File: src/rtl/fifo_pkg.sv
// Shared constants for the FIFO read-side drain engine.
// Skid depth sets the read credit; pointer and occupancy widths follow from it.
package fifo_pkg;
   localparam int DATA_W_DEF = 8;
   localparam int SKID_DEPTH = 3;
   localparam int OCC_W      = $clog2(SKID_DEPTH + 1);
   localparam int PTR_W      = $clog2(SKID_DEPTH);
   localparam int BEAT_W     = 8;

   // Circular pointer step for a non-power-of-two depth.
   function automatic logic [PTR_W-1:0] ptr_inc(input logic [PTR_W-1:0] p);
      return (p == PTR_W'(SKID_DEPTH - 1)) ? '0 : p + PTR_W'(1);
   endfunction
endpackage

File: src/rtl/rd_skid_buffer.sv
// Small circular buffer that absorbs bytes already in flight from the FIFO.
// Head data reads as zero while empty so the stream never shows stale bytes.
module rd_skid_buffer
   import fifo_pkg::*;
#(
   parameter int DATA_W = DATA_W_DEF
) (
   input  logic              clk,
   input  logic              reset,
   input  logic              push,
   input  logic [DATA_W-1:0] push_data,
   input  logic              pop,
   output logic [DATA_W-1:0] head_data,
   output logic [OCC_W-1:0]  occ
);
   logic [SKID_DEPTH-1:0][DATA_W-1:0] mem;
   logic [PTR_W-1:0]                  head;
   logic [PTR_W-1:0]                  tail;

   always_ff @(posedge clk or posedge reset) begin
      if (reset) begin
         mem  <= '0;
         head <= '0;
         tail <= '0;
         occ  <= '0;
      end else begin
         if (push) begin
            mem[tail] <= push_data;
            tail      <= ptr_inc(tail);
         end
         if (pop)
            head <= ptr_inc(head);
         case ({push, pop})
            2'b10:   occ <= occ + OCC_W'(1);
            2'b01:   occ <= occ - OCC_W'(1);
            default: occ <= occ;
         endcase
      end
   end

   assign head_data = (occ != '0) ? mem[head] : '0;

   a_no_overflow: assert property (@(posedge clk) disable iff (reset)
      !(push && !pop && occ == OCC_W'(SKID_DEPTH)));
   a_no_underflow: assert property (@(posedge clk) disable iff (reset)
      !(pop && occ == '0));
endmodule

File: src/rtl/fifo_rd_stream.sv
// Drains the synchronous FIFO read port into a framed valid/ready stream.
// Reads are credit-limited by skid space, so m_ready never reaches fifo_rd_en.
module fifo_rd_stream
   import fifo_pkg::*;
#(
   parameter int DATA_W  = DATA_W_DEF,
   parameter int PKT_LEN = 4,
   parameter int CNT_W   = 16
) (
   input  logic              clk,
   input  logic              reset,
   input  logic              enable,
   input  logic              fifo_empty,
   input  logic [DATA_W-1:0] fifo_data_out,
   output logic              fifo_rd_en,
   output logic [DATA_W-1:0] m_data,
   output logic              m_valid,
   input  logic              m_ready,
   output logic              m_last,
   output logic [CNT_W-1:0]  rd_count
);
   logic              pend;
   logic              pop;
   logic [OCC_W-1:0]  occ;
   logic [OCC_W:0]    credit_used;
   logic [BEAT_W-1:0] beat;

   // Bytes buffered plus the one in flight must fit in the skid buffer.
   assign credit_used = {1'b0, occ} + {{OCC_W{1'b0}}, pend};
   assign fifo_rd_en  = ~reset & enable & ~fifo_empty &
                        (credit_used < (OCC_W+1)'(SKID_DEPTH));

   assign m_valid = (occ != '0);
   assign pop     = m_valid & m_ready;
   assign m_last  = m_valid & (beat == BEAT_W'(PKT_LEN - 1));

   always_ff @(posedge clk or posedge reset) begin
      if (reset) begin
         pend     <= 1'b0;
         beat     <= '0;
         rd_count <= '0;
      end else begin
         pend <= fifo_rd_en;
         if (fifo_rd_en)
            rd_count <= rd_count + CNT_W'(1);
         if (pop)
            beat <= (beat == BEAT_W'(PKT_LEN - 1)) ? '0 : beat + BEAT_W'(1);
      end
   end

   rd_skid_buffer #(.DATA_W(DATA_W)) u_skid (
      .clk       (clk),
      .reset     (reset),
      .push      (pend),
      .push_data (fifo_data_out),
      .pop       (pop),
      .head_data (m_data),
      .occ       (occ)
   );

   a_credit: assert property (@(posedge clk) disable iff (reset)
      credit_used <= (OCC_W+1)'(SKID_DEPTH));
endmodule

File: config.mk
export PLATFORM = asap7
export DESIGN_NAME = fifo_rd_stream
export DESIGN_NICKNAME = d
export VERILOG_FILES = /design/src/rtl/fifo_pkg.sv /design/src/rtl/rd_skid_buffer.sv /design/src/rtl/fifo_rd_stream.sv
export SDC_FILE = /design/constraint.sdc
export NUM_CORES = 1
export LEC_CHECK = 0
export BUFFER_PORTS_ARGS = -buffer_cell BUFx2_ASAP7_75t_R
export CAP_MARGIN = 40
export CORE_UTILIZATION = 55
export CORNER = BC
export CTS_CLUSTER_DIAMETER = 30
export DETAILED_ROUTE_END_ITERATION = 12
export GPL_ROUTABILITY_DRIVEN = 0
export PLACE_DENSITY = 0.78
export SETUP_SLACK_MARGIN = 5.0
export SYNTH_ARGS = -nofsm -noshare
export SYNTH_HDL_FRONTEND = slang
export SYNTH_SLANG_ARGS = --single-unit
export TNS_END_PERCENT = 30
File: constraint.sdc
# times in ps, capacitances in fF
create_clock -name clk -period 382 [get_ports clk]
set_clock_uncertainty 10 [all_clocks]
set_input_delay 38.2 -clock clk [delete_from_list [all_inputs] [get_ports clk]]
set_output_delay 38.2 -clock clk [all_outputs]
set_load 5 [all_outputs]
# After elaboration in Yosys (flattened, before gate mapping)
# Cells that the tools add are included.
[classes]
div_mod_pow = 0
bitwise = 7
add_sub_neg = 7
n_eq_ne = 5
shift = 0
mux = 10
multipliers = 0
n_reduce_logical = 3
n_lt_le_gt_ge = 4
[ops]
columns = ["cell", "count"]
rows = [
  ["8-bit two-way mux", 4],
  ["24-bit bitwise mux", 1],
  ["16-bit by 1-bit adder with 16-bit output, second input constant", 1],
  ["8-bit binary-select mux with 2-bit select", 1],
  ["8-bit demux with 2-bit select", 1],
  ["8-bit by 1-bit adder with 8-bit output, second input constant", 1],
  ["8-bit by 2-bit == test with 1-bit output, second input constant", 1],
  ["2-bit by 1-bit adder with 2-bit output, second input constant", 3],
  ["2-bit == test, second input constant", 3],
  ["2-bit by 3-bit < comparator with 1-bit output, second input constant", 2],
  ["1-bit bitwise AND", 5],
  ["2-bit two-way mux", 2],
  ["2-bit case mux with 2 select lines", 1],
  ["2-bit nonzero test", 2],
  ["2-bit by 1-bit adder with 3-bit output", 1],
  ["3-bit by 2-bit < comparator with 1-bit output, second input constant", 1],
  ["2-bit by 1-bit == test with 1-bit output, second input constant", 1],
  ["2-bit by 1-bit greater-or-equal comparator with 1-bit output, second input constant", 1],
  ["1-bit inverter", 2],
  ["2-bit by 1-bit subtractor with 2-bit output, second input constant", 1],
  ["1-bit logical AND", 1],
]
[word_totals]
out_inout_bits = 27
wordCells = 45
latch_bits = 0
input_bits = 13
ram_bits = 0
reg_bits = 55
romBits = 0
n_memories = 0

# Logic depth before layout (Yosys ltp)
# Gate-level depths: netlist of run 1.
[logic_depth]
ltp_word = 5
ltp_mapped = 6
mapped_depth_nobuf = 4

# Cells and area by module
# A second synthesis of run 1 with hierarchy kept.
[unflattened]
hier_cells = 268
area_unflattened_um2 = 41.028
[by_module_without_submodules]
columns = ["mod", "cells_each", "area_per_inst_um2", "instances", "seq_area_each_um2"]
rows = [
  ["rd_skid_buffer", 158, 23.095, 1, 11.372],
  ["fifo_rd_stream", 110, 17.933, 1, 9.477],
]

# Worst setup path after synthesis of run 1
# Ideal clock, no wire load.
[synth_timing]
kind = "register to register"
from = "register rd_count[1]"
to = "register rd_count[13]"
period_less_slack_ps = 205.9
path_stages_with_launch = 6
arrival_time_ps = 180.3
setup_time_ps = 15.6
required_ps = 356.4
n_path_buf = 1
path_slack_ps = 176.1
cell_sequence = "DFFASRHQNx1 OR4x1 OR5x1 BUFx6f OR5x1 XNOR2x1"
[synth_via]
elab_chain_cells = 1
[synth_rtl]
columns = ["item", "line_no", "rtl"]
rows = [
  ["start, declared", "fifo_rd_stream.sv:20", "output logic [CNT_W-1:0] rd_count"],
  ["start signal, assigned", "fifo_rd_stream.sv:45", "rd_count <= rd_count + CNT_W'(1);"],
  ["16-bit by 1-bit adder with 16-bit output", "fifo_rd_stream.sv:45", ""],
]
# No other way between the ends.
# A chain may end at the register's enable or synchronous reset.

# Worst setup path in the final report of run 1
[layout_timing]
from = "register u_skid.head[1]"
to = "output port m_data[2]"
[layout_via]
elab_chain_cells = 3
[layout_rtl]
columns = ["item", "line_no", "rtl"]
rows = [
  ["start, declared", "rd_skid_buffer.sv:17", "logic [PTR_W-1:0] head;"],
  ["start signal, assigned", "rd_skid_buffer.sv:32", "head <= ptr_inc(head);"],
  ["8-bit binary-select mux with 2-bit select", "rd_skid_buffer.sv:41", "assign head_data = (occ != '0) ? mem[head] : '0;"],
  ["8-bit two-way mux (not written as such)", "rd_skid_buffer.sv:41", ""],
  ["8-bit two-way mux", "rd_skid_buffer.sv:41", ""],
  ["end, declared", "fifo_rd_stream.sv:16", "output logic [DATA_W-1:0] m_data,"],
]
# No other way between the ends. The select of a mux whose other input is x is not followed.

==> impl_metrics.ini, run 1 <==
[grt]
grt_max_degree = 42
grt_first_pass_wirelength_um = 1090
grt_overflow_total = 0
grt.total_usage_pct = 7.46
number_of_global_route_vias_before_repair = 2415

[layout]
drive_gt1_share_pct = 33.2
multi_input_area_um2 = 16.7
fillerInstances = 384
final_layout_net_count = 371
seqCellArea_um2 = 20.8
post-route-util_pct = 66.7
flow.area_growth_from_synthesis_pct = 18.2
mostFrequentLayoutCells = DFFASRHQNx1 (55), TIEHIx1 (55), BUFx2 (52)
final_cell_area_um2 = 47.7
diodes = 0

[detailed_routing]
drt_pre_antenna_iters = 3
wl_per_cell_um = 1.50
drc_violations_left = 0
final_routed_wirelength_across_all_metal_layers_um = 629
detail_route.iter0.violations = 42
vias = 2570
drt.antenna.violating_nets = 0
vias_per_cell = 6.12

[power]
power.share.sequential_pct = 43.6
power.share.clock_pct = 11.5
switching_share_pct = 37.6
p_leak_nw = 21.9
power.net_switching_w = 0.000367
comb_power_share_pct = 44.9
maximum_resistive_drop_on_vdd_mv = 3.70
cellInternalPower_w = 0.000607
powerDensity_nw_per_um2 = 20400

[die]
die_area_um2 = 112
die_w_um = 10.6
io_pins = 40
start_util_pct = 56.5
die_h_um = 10.6
design.core.area_um2 = 71.4
floorplan.rows = 31

[synthesis]
synth_area_leaders = DFFASRHQNx1 (52%), OA21x2 (8.1%), NAND2x1 (7.8%)
ys_types = 25
synth_largest_type_area_fraction_pct = 51.7
synth-seq-area-share_pct = 51.7
netlist.top_cell.by_area = DFFASRHQNx1
average_instance_area_after_synthesis_um2 = 0.153
synth_seq_cells = 55
netlist_instances = 263
synth-warning-count = 1
netlist_area_um2 = 40.3

[critical_path]
regToRegEndpoint = rd_count[6]$_DFFE_PP0P_
critPathLaunchType = register
timing.critical_path.slowest_cell_delay_ps = 94
worstPathMaxFanout = 20
critical_path.cell_chain = NAND2x1 -> NOR2x1 -> OA21x2 -> BUFx2
crit-reg2reg-launch = rd_count[1]$_DFFE_PP0P_
startpoint = u_skid.head[1]$_DFFE_PP0P_
timing.reg2reg.worst_path_depth = 4
worst_ep_required_time_ps = 334
worst_setup_path_class = register to output port
critical_path.top_delay_family = flip-flops
critical_path_depth_in_cells = 4
critical_path_buf_inv_count = 1
timing.reg2reg.setup_slack_ps = 147
end_kind = output port
worst-endpoint-arrival_ps = 257
endpoint_of_the_most_critical_setup_path = m_data[2]
cp_slowest_cell = DFFASRHQNx1

[clock_network]
maximum_number_of_buffers_from_clock_root_to_sink = 2
clk_transition_reported_paths_ps = 35
holdBufCountCts = 8
post_cts.resized_instances = 0
clock_tree_from_tritoncts = built
cts_inserted_buffers = 5
cts.root.buffer_cell = BUFx2
cts.sink_count = 55
cts.htree.levels = 2
worst_skew_pair.late_latency_ps = 42
post-cts-setup-buffers = 0

[placed_design]
placed_cell_area_um2 = 46.3
io_buffer_count = 39
detailedPlacementHpwl_um = 459

[sta]
post-route-period-util_pct = 79.9
final_hold_viol_count = 0
rsz0062_at_grt = no
tightest_slew_ps = 120
finalSetupViolations = 0
setup-tns-final_ps = 0
final_max_slew_viol_count = 0
fmax_mhz = 3280
max_slew_margin_vs_limit_pct = 62.5
timing.final.crit_period_ps = 305

[outcome]
run_status = complete, no violations

[job]
maxCapViolCount = 0

[worst_hold_path]
holdCritPathClass = input port to async pin
## final cells by class
class	instances	area share, %
Multi-Input combinational cell	156	35.0
Inverter	37	3.40
Tap cell	62	3.79
Tie cell	55	5.05
Timing Repair Buffer	48	7.37
Clock buffer	7	1.62
Sequential cell	55	43.7
## worst min-delay path by stage
| stage | to | slack, ps |
|---|---|---|
| 2_1_floorplan | beat[2]$_DFFE_PP0P_ | 29 |
| 3_3_place_gp | beat[2]$_DFFE_PP0P_ | 30 |
| 3_5_place_dp | beat[2]$_DFFE_PP0P_ | 30 |
| 4_1_cts | rd_count[3]$_DFFE_PP0P_ | 3 |
| 5_1_grt | rd_count[5]$_DFFE_PP0P_ | 3 |
| 6_report | rd_count[5]$_DFFE_PP0P_ | 3 |
## state kept, by name (all words and copies together) (netlist names)
name,cells
beat,8
u_skid.occ,2
u_skid.tail,2
pend,1
rd_count,16
u_skid.head,2
u_skid.mem,24
## Yosys cell counts
library cell  count
TIEHIx1           1
OA21x2           32
BUFx2            11
OR5x1             4
AND4x1            3
AND3x1            3
NOR2x1           12
OR2x2             2
OR3x4             1
XNOR2x2          16
XNOR2x1           4
AND2x2            2
AND5x1            2
OAI21x1           7
NAND2x1          36
OA211x2           9
BUFx6f            1
AO21x1            2
OR4x1             7
OR3x1             9
INVx1            37
DFFASRHQNx1      55
BUFx3             2
XOR2x2            2
AOI21x1           3
## stage by stage
| step | hold WS (ps) | cells | total power [W] | worst slack (ps) |
|---|---|---|---|---|
| final | 3.22 | 420 | 0.000974 | 76.9 |
| after floorplan | 28.7 | 317 | 0.000797 | 176 |
| after global placement | 29.8 | 405 | 0.000861 | 133 |
| after global routing | 2.89 | 420 | 0.00101 | 67.0 |
| after detailed placement | 30.1 | 405 | 0.000867 | 129 |
| after CTS | 2.77 | 420 | 0.000976 | 78.1 |
## per-layer routing
metal / wire length [um] / track usage, %
M5: 19 / 2.17
M6: 0 / 0
M7: 0 / 0
M2: 239 / 17.4
M4: 66 / 2.56
M3: 303 / 14.5
## power by group through the flow
stage | logic, W | registers, W | clock network [W]
6_report | 0.000437 | 0.000425 | 0.000112
4_1_cts | 0.000439 | 0.000425 | 0.000113
5_1_grt | 0.000458 | 0.000432 | 0.000119
3_3_place_gp | 0.000431 | 0.000431 | 0
2_1_floorplan | 0.000390 | 0.000407 | 0
3_5_place_dp | 0.000436 | 0.000431 | 0
## logic make-up after synthesis
family / count (synthesis) / synth area share (%)
compound gates: 53 / 14.0
xor+xnor: 22 / 8.89
buf+inv: 51 / 6.80
flops: 55 / 51.7
other cells: 1 / 0.108
simple gates: 81 / 18.5
No activity file was read; power rests on OpenSTA's default activity.
==> run 2, diff against run 1 <==
- ABC_AREA: not set -> 1
- CORE_UTILIZATION: 55 -> 53
- clock period: 382 -> 250 ps (I/O delays scaled with it)
==> impl_metrics.ini, run 2 <==
[outcome]
run_status = finished, violations left
failed_checks = negative hold slack

[power]
comb_power_share_pct = 49.0
powerDensity_nw_per_um2 = 29400
p_leak_nw = 24.6
design_power_total_w = 0.00154
power.share.sequential_pct = 40.5
power.share.clock_pct = 10.5
maximum_resistive_drop_on_vdd_mv = 7.97
power.net_switching_w = 0.000633
switching_share_pct = 41.2
cellInternalPower_w = 0.000903

[detailed_routing]
final_routed_wirelength_across_all_metal_layers_um = 700
wl_per_cell_um = 1.43
drc_violations_left = 0
vias_per_cell = 5.69
vias = 2788
drt.antenna.violating_nets = 0
detail_route.iter0.violations = 38
drt_pre_antenna_iters = 2

[synthesis]
synth_area_leaders = DFFASRHQNx1 (48%), NOR2x1 (11%), XOR2x2 (6.3%)
synth_largest_type_area_fraction_pct = 48.2
netlist.top_cell.by_area = DFFASRHQNx1
yosys_most_used_dff = DFFASRHQNx1
synth-warning-count = 1
average_instance_area_after_synthesis_um2 = 0.141
synth_seq_cells = 55
netlist_area_um2 = 43.2
netlist_instances = 306
synth-seq-area-share_pct = 48.2
most_instantiated_library_cell_after_synthesis = DFFASRHQNx1
synth.cells.most_frequent = DFFASRHQNx1 (55), NOR2x1 (54), INVx1 (52)
ys_types = 28
async_flop_share_pct = 100

[die]
die_area_um2 = 122
io_pins = 40
floorplan.rows = 33
start_util_pct = 54.1
design.core.area_um2 = 79.9
die_w_um = 11.0
die_h_um = 11.0

[grt]
grt.total_usage_pct = 7.41
grt_first_pass_wirelength_um = 1210
number_of_global_route_vias_before_repair = 2741
grt_overflow_total = 0
globalRoutem4Util_pct = 2.40
gr-max-usage-layer = M2
grt_use_m3_pct = 15.9
grt_max_degree = 56
global_route.usage.m2_pct = 15.9

[placed_design]
placed_cells_incl_taps = 461
detailedPlacementHpwl_um = 524
placed_cell_area_um2 = 50.0
io_buffer_count = 39

[clock_network]
clk_transition_reported_paths_ps = 36
cts.htree.levels = 2
cts.sink_count = 55
worst_skew_pair.late_latency_ps = 44
clock_tree_from_tritoncts = built
maximum_number_of_buffers_from_clock_root_to_sink = 2
cts_inserted_buffers = 5
cts.root.buffer_cell = BUFx2

[critical_path]
cp_slowest_cell = DFFASRHQNx1
end_kind = output port
worst-endpoint-arrival_ps = 201
regToRegEndpoint = rd_count[13]$_DFFE_PP0P_
timing.reg2reg.worst_path_depth = 5
worstPathMaxFanout = 7
worst_ep_required_time_ps = 215
timing.reg2reg.setup_slack_ps = 53
timing.critical_path.slowest_cell_delay_ps = 62
critical_path.cell_chain = INVx2 -> NOR2x1 -> AO22x1 -> OA21x2 -> BUFx2
worst_setup_path_class = register to output port
crit-reg2reg-launch = pend$_DFF_PP0_
critPathLaunchType = register

[worst_hold_path]
holdCritPathClass = input port to async pin

[sta]
tightest_slew_ps = 129
final_hold_viol_count = 8
fin_worst_hold_slack_ps = -5.80
fmax_mhz = 4240
setup-tns-final_ps = 0
post-route-period-util_pct = 94.4
max_slew_margin_vs_limit_pct = 59.6
rsz0062_at_grt = yes
final_max_slew_viol_count = 0
timing.final.crit_period_ps = 236
finalSetupViolations = 0

[layout]
flip_flop_count_of_the_largest_register_all_copies_and_words_added = 24
final_common_cell = BUFx2
final_layout_net_count = 436
diodes = 0
drive_gt1_share_pct = 26.9
mostFrequentLayoutCells = BUFx2 (64), DFFASRHQNx1 (55), TIEHIx1 (55)
post-route-util_pct = 65.4
largest-register = u_skid.mem
post_layout_nonfiller_instances = 490
largestRegisters = u_skid.mem (24), rd_count (16), beat (8)
final_cell_area_um2 = 52.2
flow.area_growth_from_synthesis_pct = 20.8

[job]
maxCapViolCount = 0
==> run 2: cell count changes in the layout (fill, tap and decap cells not counted), moves of 14 or more <==
cell / before / now
XOR2x2: 2 / 17
AO21x1: 2 / 29
AND3x1: 3 / 18
NOR2x1: 12 / 54
XNOR2x2: 16 / 2
INVx1: 37 / 51
OA21x2: 32 / 11
==> run 2: what timing repair did <==
item	4_1_cts	5_1_grt
resized for setup	1	0
endpoints found under the hold margin	81	0
setup endpoints to repair	5	8
hold buffers	20	0
setup buffers	0	1
==> run 2: logic make-up after synthesis <==
logic type	count (synthesis)	share of synthesized area [%]
flip-flops	55	48.2
AND/OR/NAND/NOR	109	22.7
AO/OA/AOI/OAI	58	13.8
buffers and inverters	63	7.66
XOR/XNOR	20	7.45
other	1	0.101
==> run 2: cell type report <==
type | instances | area [um2]
Timing Repair Buffer | 65 | 4.88
Clock inverter | 2 | 0.190
Tap cell | 66 | 1.92
Clock buffer | 6 | 0.539
Multi-Input combinational cell | 187 | 19.0
Inverter | 54 | 2.42
Tie cell | 55 | 2.41
Fill cell | 435 | 27.6
Sequential cell | 55 | 20.8
==> run 2: layer usage <==
| layer | wire length (um) | share of wire (%) | vias to the layer above |
|---|---|---|---|
| M1 | - | - | 1125 |
| M2 | 263 | 38 | 1504 |
| M3 | 355 | 51 | 135 |
| M4 | 62 | 8.9 | 24 |
| M5 | 19 | 2.7 | 0 |
| M6 | 0 | 0 | 0 |
| M7 | 0 | 0 | - |
==> run 2: power by group through the flow <==
stage	Combinational [W]	Clock (W)	Sequential (W)
global placement	0.000730	0	0.000635
finish	0.000753	0.000161	0.000622
floorplan	0.000633	0	0.000617
detailed placement	0.000738	0	0.000637
CTS	0.000747	0.000165	0.000627
global route	0.000787	0.000174	0.000632
==> run 2: metrics by stage <==
| stage | setup WS, ps | hold WS, ps |
|---|---|---|
| final | 14.0 | -5.80 |
| after CTS | 5.66 | 2.60 |
| after floorplan | 66.6 | 17.9 |
| after global placement | 57.9 | 32.5 |
| after detailed placement | 55.3 | 32.4 |
| after global routing | 5.24 | 2.33 |
==> run 2: how the worst max path moves through the flow <==
| stage | from | to | slack [ps] | cells after the start |
|---|---|---|---|---|
| floorplan | u_skid.occ[1]$_DFFE_PP0P_ | rd_count[13]$_DFFE_PP0P_ | 67 | 5 |
| CTS | u_skid.head[1]$_DFFE_PP0P_ | m_data[5] | 6 | 5 |
| global placement | u_skid.head[0]$_DFFE_PP0P_ | m_data[0] | 58 | 5 |
| global route | u_skid.head[0]$_DFFE_PP0P_ | m_data[0] | 5 | 5 |
| detailed placement | u_skid.head[0]$_DFFE_PP0P_ | m_data[0] | 55 | 5 |
| finish | u_skid.head[0]$_DFFE_PP0P_ | m_data[0] | 14 | 5 |
==> run 2: critical path, delay by kind of cell (launching register included) <==
family                 cells  cell delay, ps
AND/OR/NAND/NOR            1              17
AO/OA/AOI/OAI              2              39
buffers and inverters      2              39
flip-flops                 1              62
==> run 3, diff against run 2 <==
- MAX_ROUTING_LAYER: not set -> M5
==> impl_metrics.ini, run 3 (synthesis results as in run 2) <==
[outcome]
run_status = complete, no violations

[power]
cellInternalPower_w = 0.000887
p_leak_nw = 24.4
power.net_switching_w = 0.000627
power.share.sequential_pct = 40.8
powerDensity_nw_per_um2 = 29100
power.share.clock_pct = 9.1
switching_share_pct = 41.4
maximum_resistive_drop_on_vdd_mv = 8.00
comb_power_share_pct = 50.1

[layout]
largestRegisters = u_skid.mem (24), rd_count (16), beat (8)
flip_flop_count_of_the_largest_register_all_copies_and_words_added = 24
final_common_cell = BUFx2
flow.area_growth_from_synthesis_pct = 20.4
final_layout_net_count = 436
largest-register = u_skid.mem
diodes = 0
drive_gt1_share_pct = 26.5
mostFrequentLayoutCells = BUFx2 (63), DFFASRHQNx1 (55), TIEHIx1 (55)

[sta]
post-route-worst-setup-slack_ps = 22.9
post-route-period-util_pct = 90.8
fmax_mhz = 4400
final_hold_viol_count = 0
max_slew_margin_vs_limit_pct = 68.3
tightest_slew_ps = 101
setup-tns-final_ps = 0
timing.final.crit_period_ps = 227
finalSetupViolations = 0
rsz0062_at_grt = no
final_max_slew_viol_count = 0

[critical_path]
critPathLaunchType = register
timing.critical_path.slowest_cell_delay_ps = 48
worst_setup_path_class = register to output port
worst_ep_required_time_ps = 215
end_kind = output port
critical_path_buf_inv_count = 2
critical_path.top_delay_family = flip-flops
cp_slowest_cell = DFFASRHQNx1
critical_path.cell_chain = INVx1 -> NOR2x1 -> AO22x1 -> OA21x2 -> BUFx2
worst-endpoint-arrival_ps = 192
worstPathMaxFanout = 7

[detailed_routing]
drt.antenna.violating_nets = 0
drt_pre_antenna_iters = 2
final_routed_wirelength_across_all_metal_layers_um = 698
wl_per_cell_um = 1.43
vias_per_cell = 5.64
vias = 2757
detail_route.iter0.violations = 50
drc_violations_left = 0

[die]
die_area_um2 = 122
floorplan.rows = 33
start_util_pct = 54.1
die_h_um = 11.0
design.core.area_um2 = 79.9
io_pins = 40
die_w_um = 11.0

[grt]
globalRoutem4Util_pct = 2.10
gr-max-usage-layer = M2
grt_first_pass_wirelength_um = 1200
grt_max_degree = 41
grt.total_usage_pct = 9.64
number_of_global_route_vias_before_repair = 2693
grt_use_m3_pct = 15.6
global_route.usage.m2_pct = 16.5
grt_overflow_total = 0

[clock_network]
maximum_number_of_buffers_from_clock_root_to_sink = 2
clock_tree_from_tritoncts = built
worst_skew_pair.late_latency_ps = 43
clk_transition_reported_paths_ps = 36
cts.root.buffer_cell = BUFx2
cts.sink_count = 55
cts_inserted_buffers = 5
cts.htree.levels = 2

[job]
maxCapViolCount = 0

[placed_design]
io_buffer_count = 39
detailedPlacementHpwl_um = 524
minimum_setup_slack_after_placement_ps = 56.0

[worst_hold_path]
holdCritPathClass = input port to register
==> run 3: cell count changes in the layout (fill, tap and decap cells not counted), sizes merged <==
cell	before	now
BUF	71	70
==> run 3: worst paths after layout <==
path                                             from  cells after the start  slack, ps                       end
max in group asynchronous                       reset                      4        158  rd_count[12]$_DFFE_PP0P_
max reg2reg                            pend$_DFF_PP0_                      5         54  rd_count[13]$_DFFE_PP0P_
min                                        fifo_empty                      4        0.4            pend$_DFF_PP0_
min reg2reg                   rd_count[2]$_DFFE_PP0P_                      1         34   rd_count[2]$_DFFE_PP0P_
min in group asynchronous                       reset                      3          2       beat[3]$_DFFE_PP0P_
max                        u_skid.head[0]$_DFFE_PP0P_                      5         23                 m_data[0]
==> run 3: routing by layer <==
metal	routed length [um]	vias to the layer above
M1	-	1124
M2	265	1476
M3	350	134
M4	60	23
M5	21	0
M6	0	0
M7	0	-
==> run 3: layout make-up <==
cell class / count / area, um2
Fill cell: 434 / 27.8
Sequential cell: 55 / 20.8
Multi-Input combinational cell: 187 / 19.0
Timing Repair Buffer: 65 / 4.90
Inverter: 54 / 2.41
Tie cell: 55 / 2.41
Tap cell: 66 / 1.92
Clock buffer: 5 / 0.365
Clock inverter: 2 / 0.160
==> run 3: repair_timing <==
| action | 4_1_cts | 5_1_grt |
|---|---|---|
| endpoints found under the hold margin | 41 | 0 |
| setup buffers | 1 | 1 |
| setup endpoints to repair | 5 | 3 |
| pin swaps | 0 | 0 |
| hold buffers | 19 | 0 |
| resized for setup | 0 | 0 |
==> run 3: worst reg2reg max path, delay by kind of cell (launching register included) <==
family	cells	stage delay, ps
AO/OA/AOI/OAI	1	18
AND/OR/NAND/NOR	3	67
XOR/XNOR	1	25
flip-flops	1	65
==> run 3: metrics by stage <==
| step | hold slack (ps) | util, % | std cells | cell area [um2] | power, W |
|---|---|---|---|---|---|
| final | 0.399 | 65.2 | 489 | 52.0 | 0.00151 |
| after global routing | 2.03 | 65.2 | 489 | 52.0 | 0.00157 |
| after CTS | 1.02 | 65.0 | 488 | 51.9 | 0.00152 |
| after detailed placement | 32.6 | 62.5 | 461 | 50.0 | 0.00137 |
| after global placement | 32.5 | 62.5 | 461 | 50.0 | 0.00136 |
| after floorplan | 17.9 | - | 360 | 45.6 | 0.00125 |
==> run 3: power groups by stage <==
| stage | logic, W | clock network (W) | registers, W |
|---|---|---|---|
| final | 0.000759 | 0.000137 | 0.000618 |
| after floorplan | 0.000633 | 0 | 0.000617 |
| after global routing | 0.000796 | 0.000147 | 0.000629 |
| after CTS | 0.000753 | 0.000140 | 0.000624 |
| after global placement | 0.000729 | 0 | 0.000635 |
| after detailed placement | 0.000737 | 0 | 0.000637 |
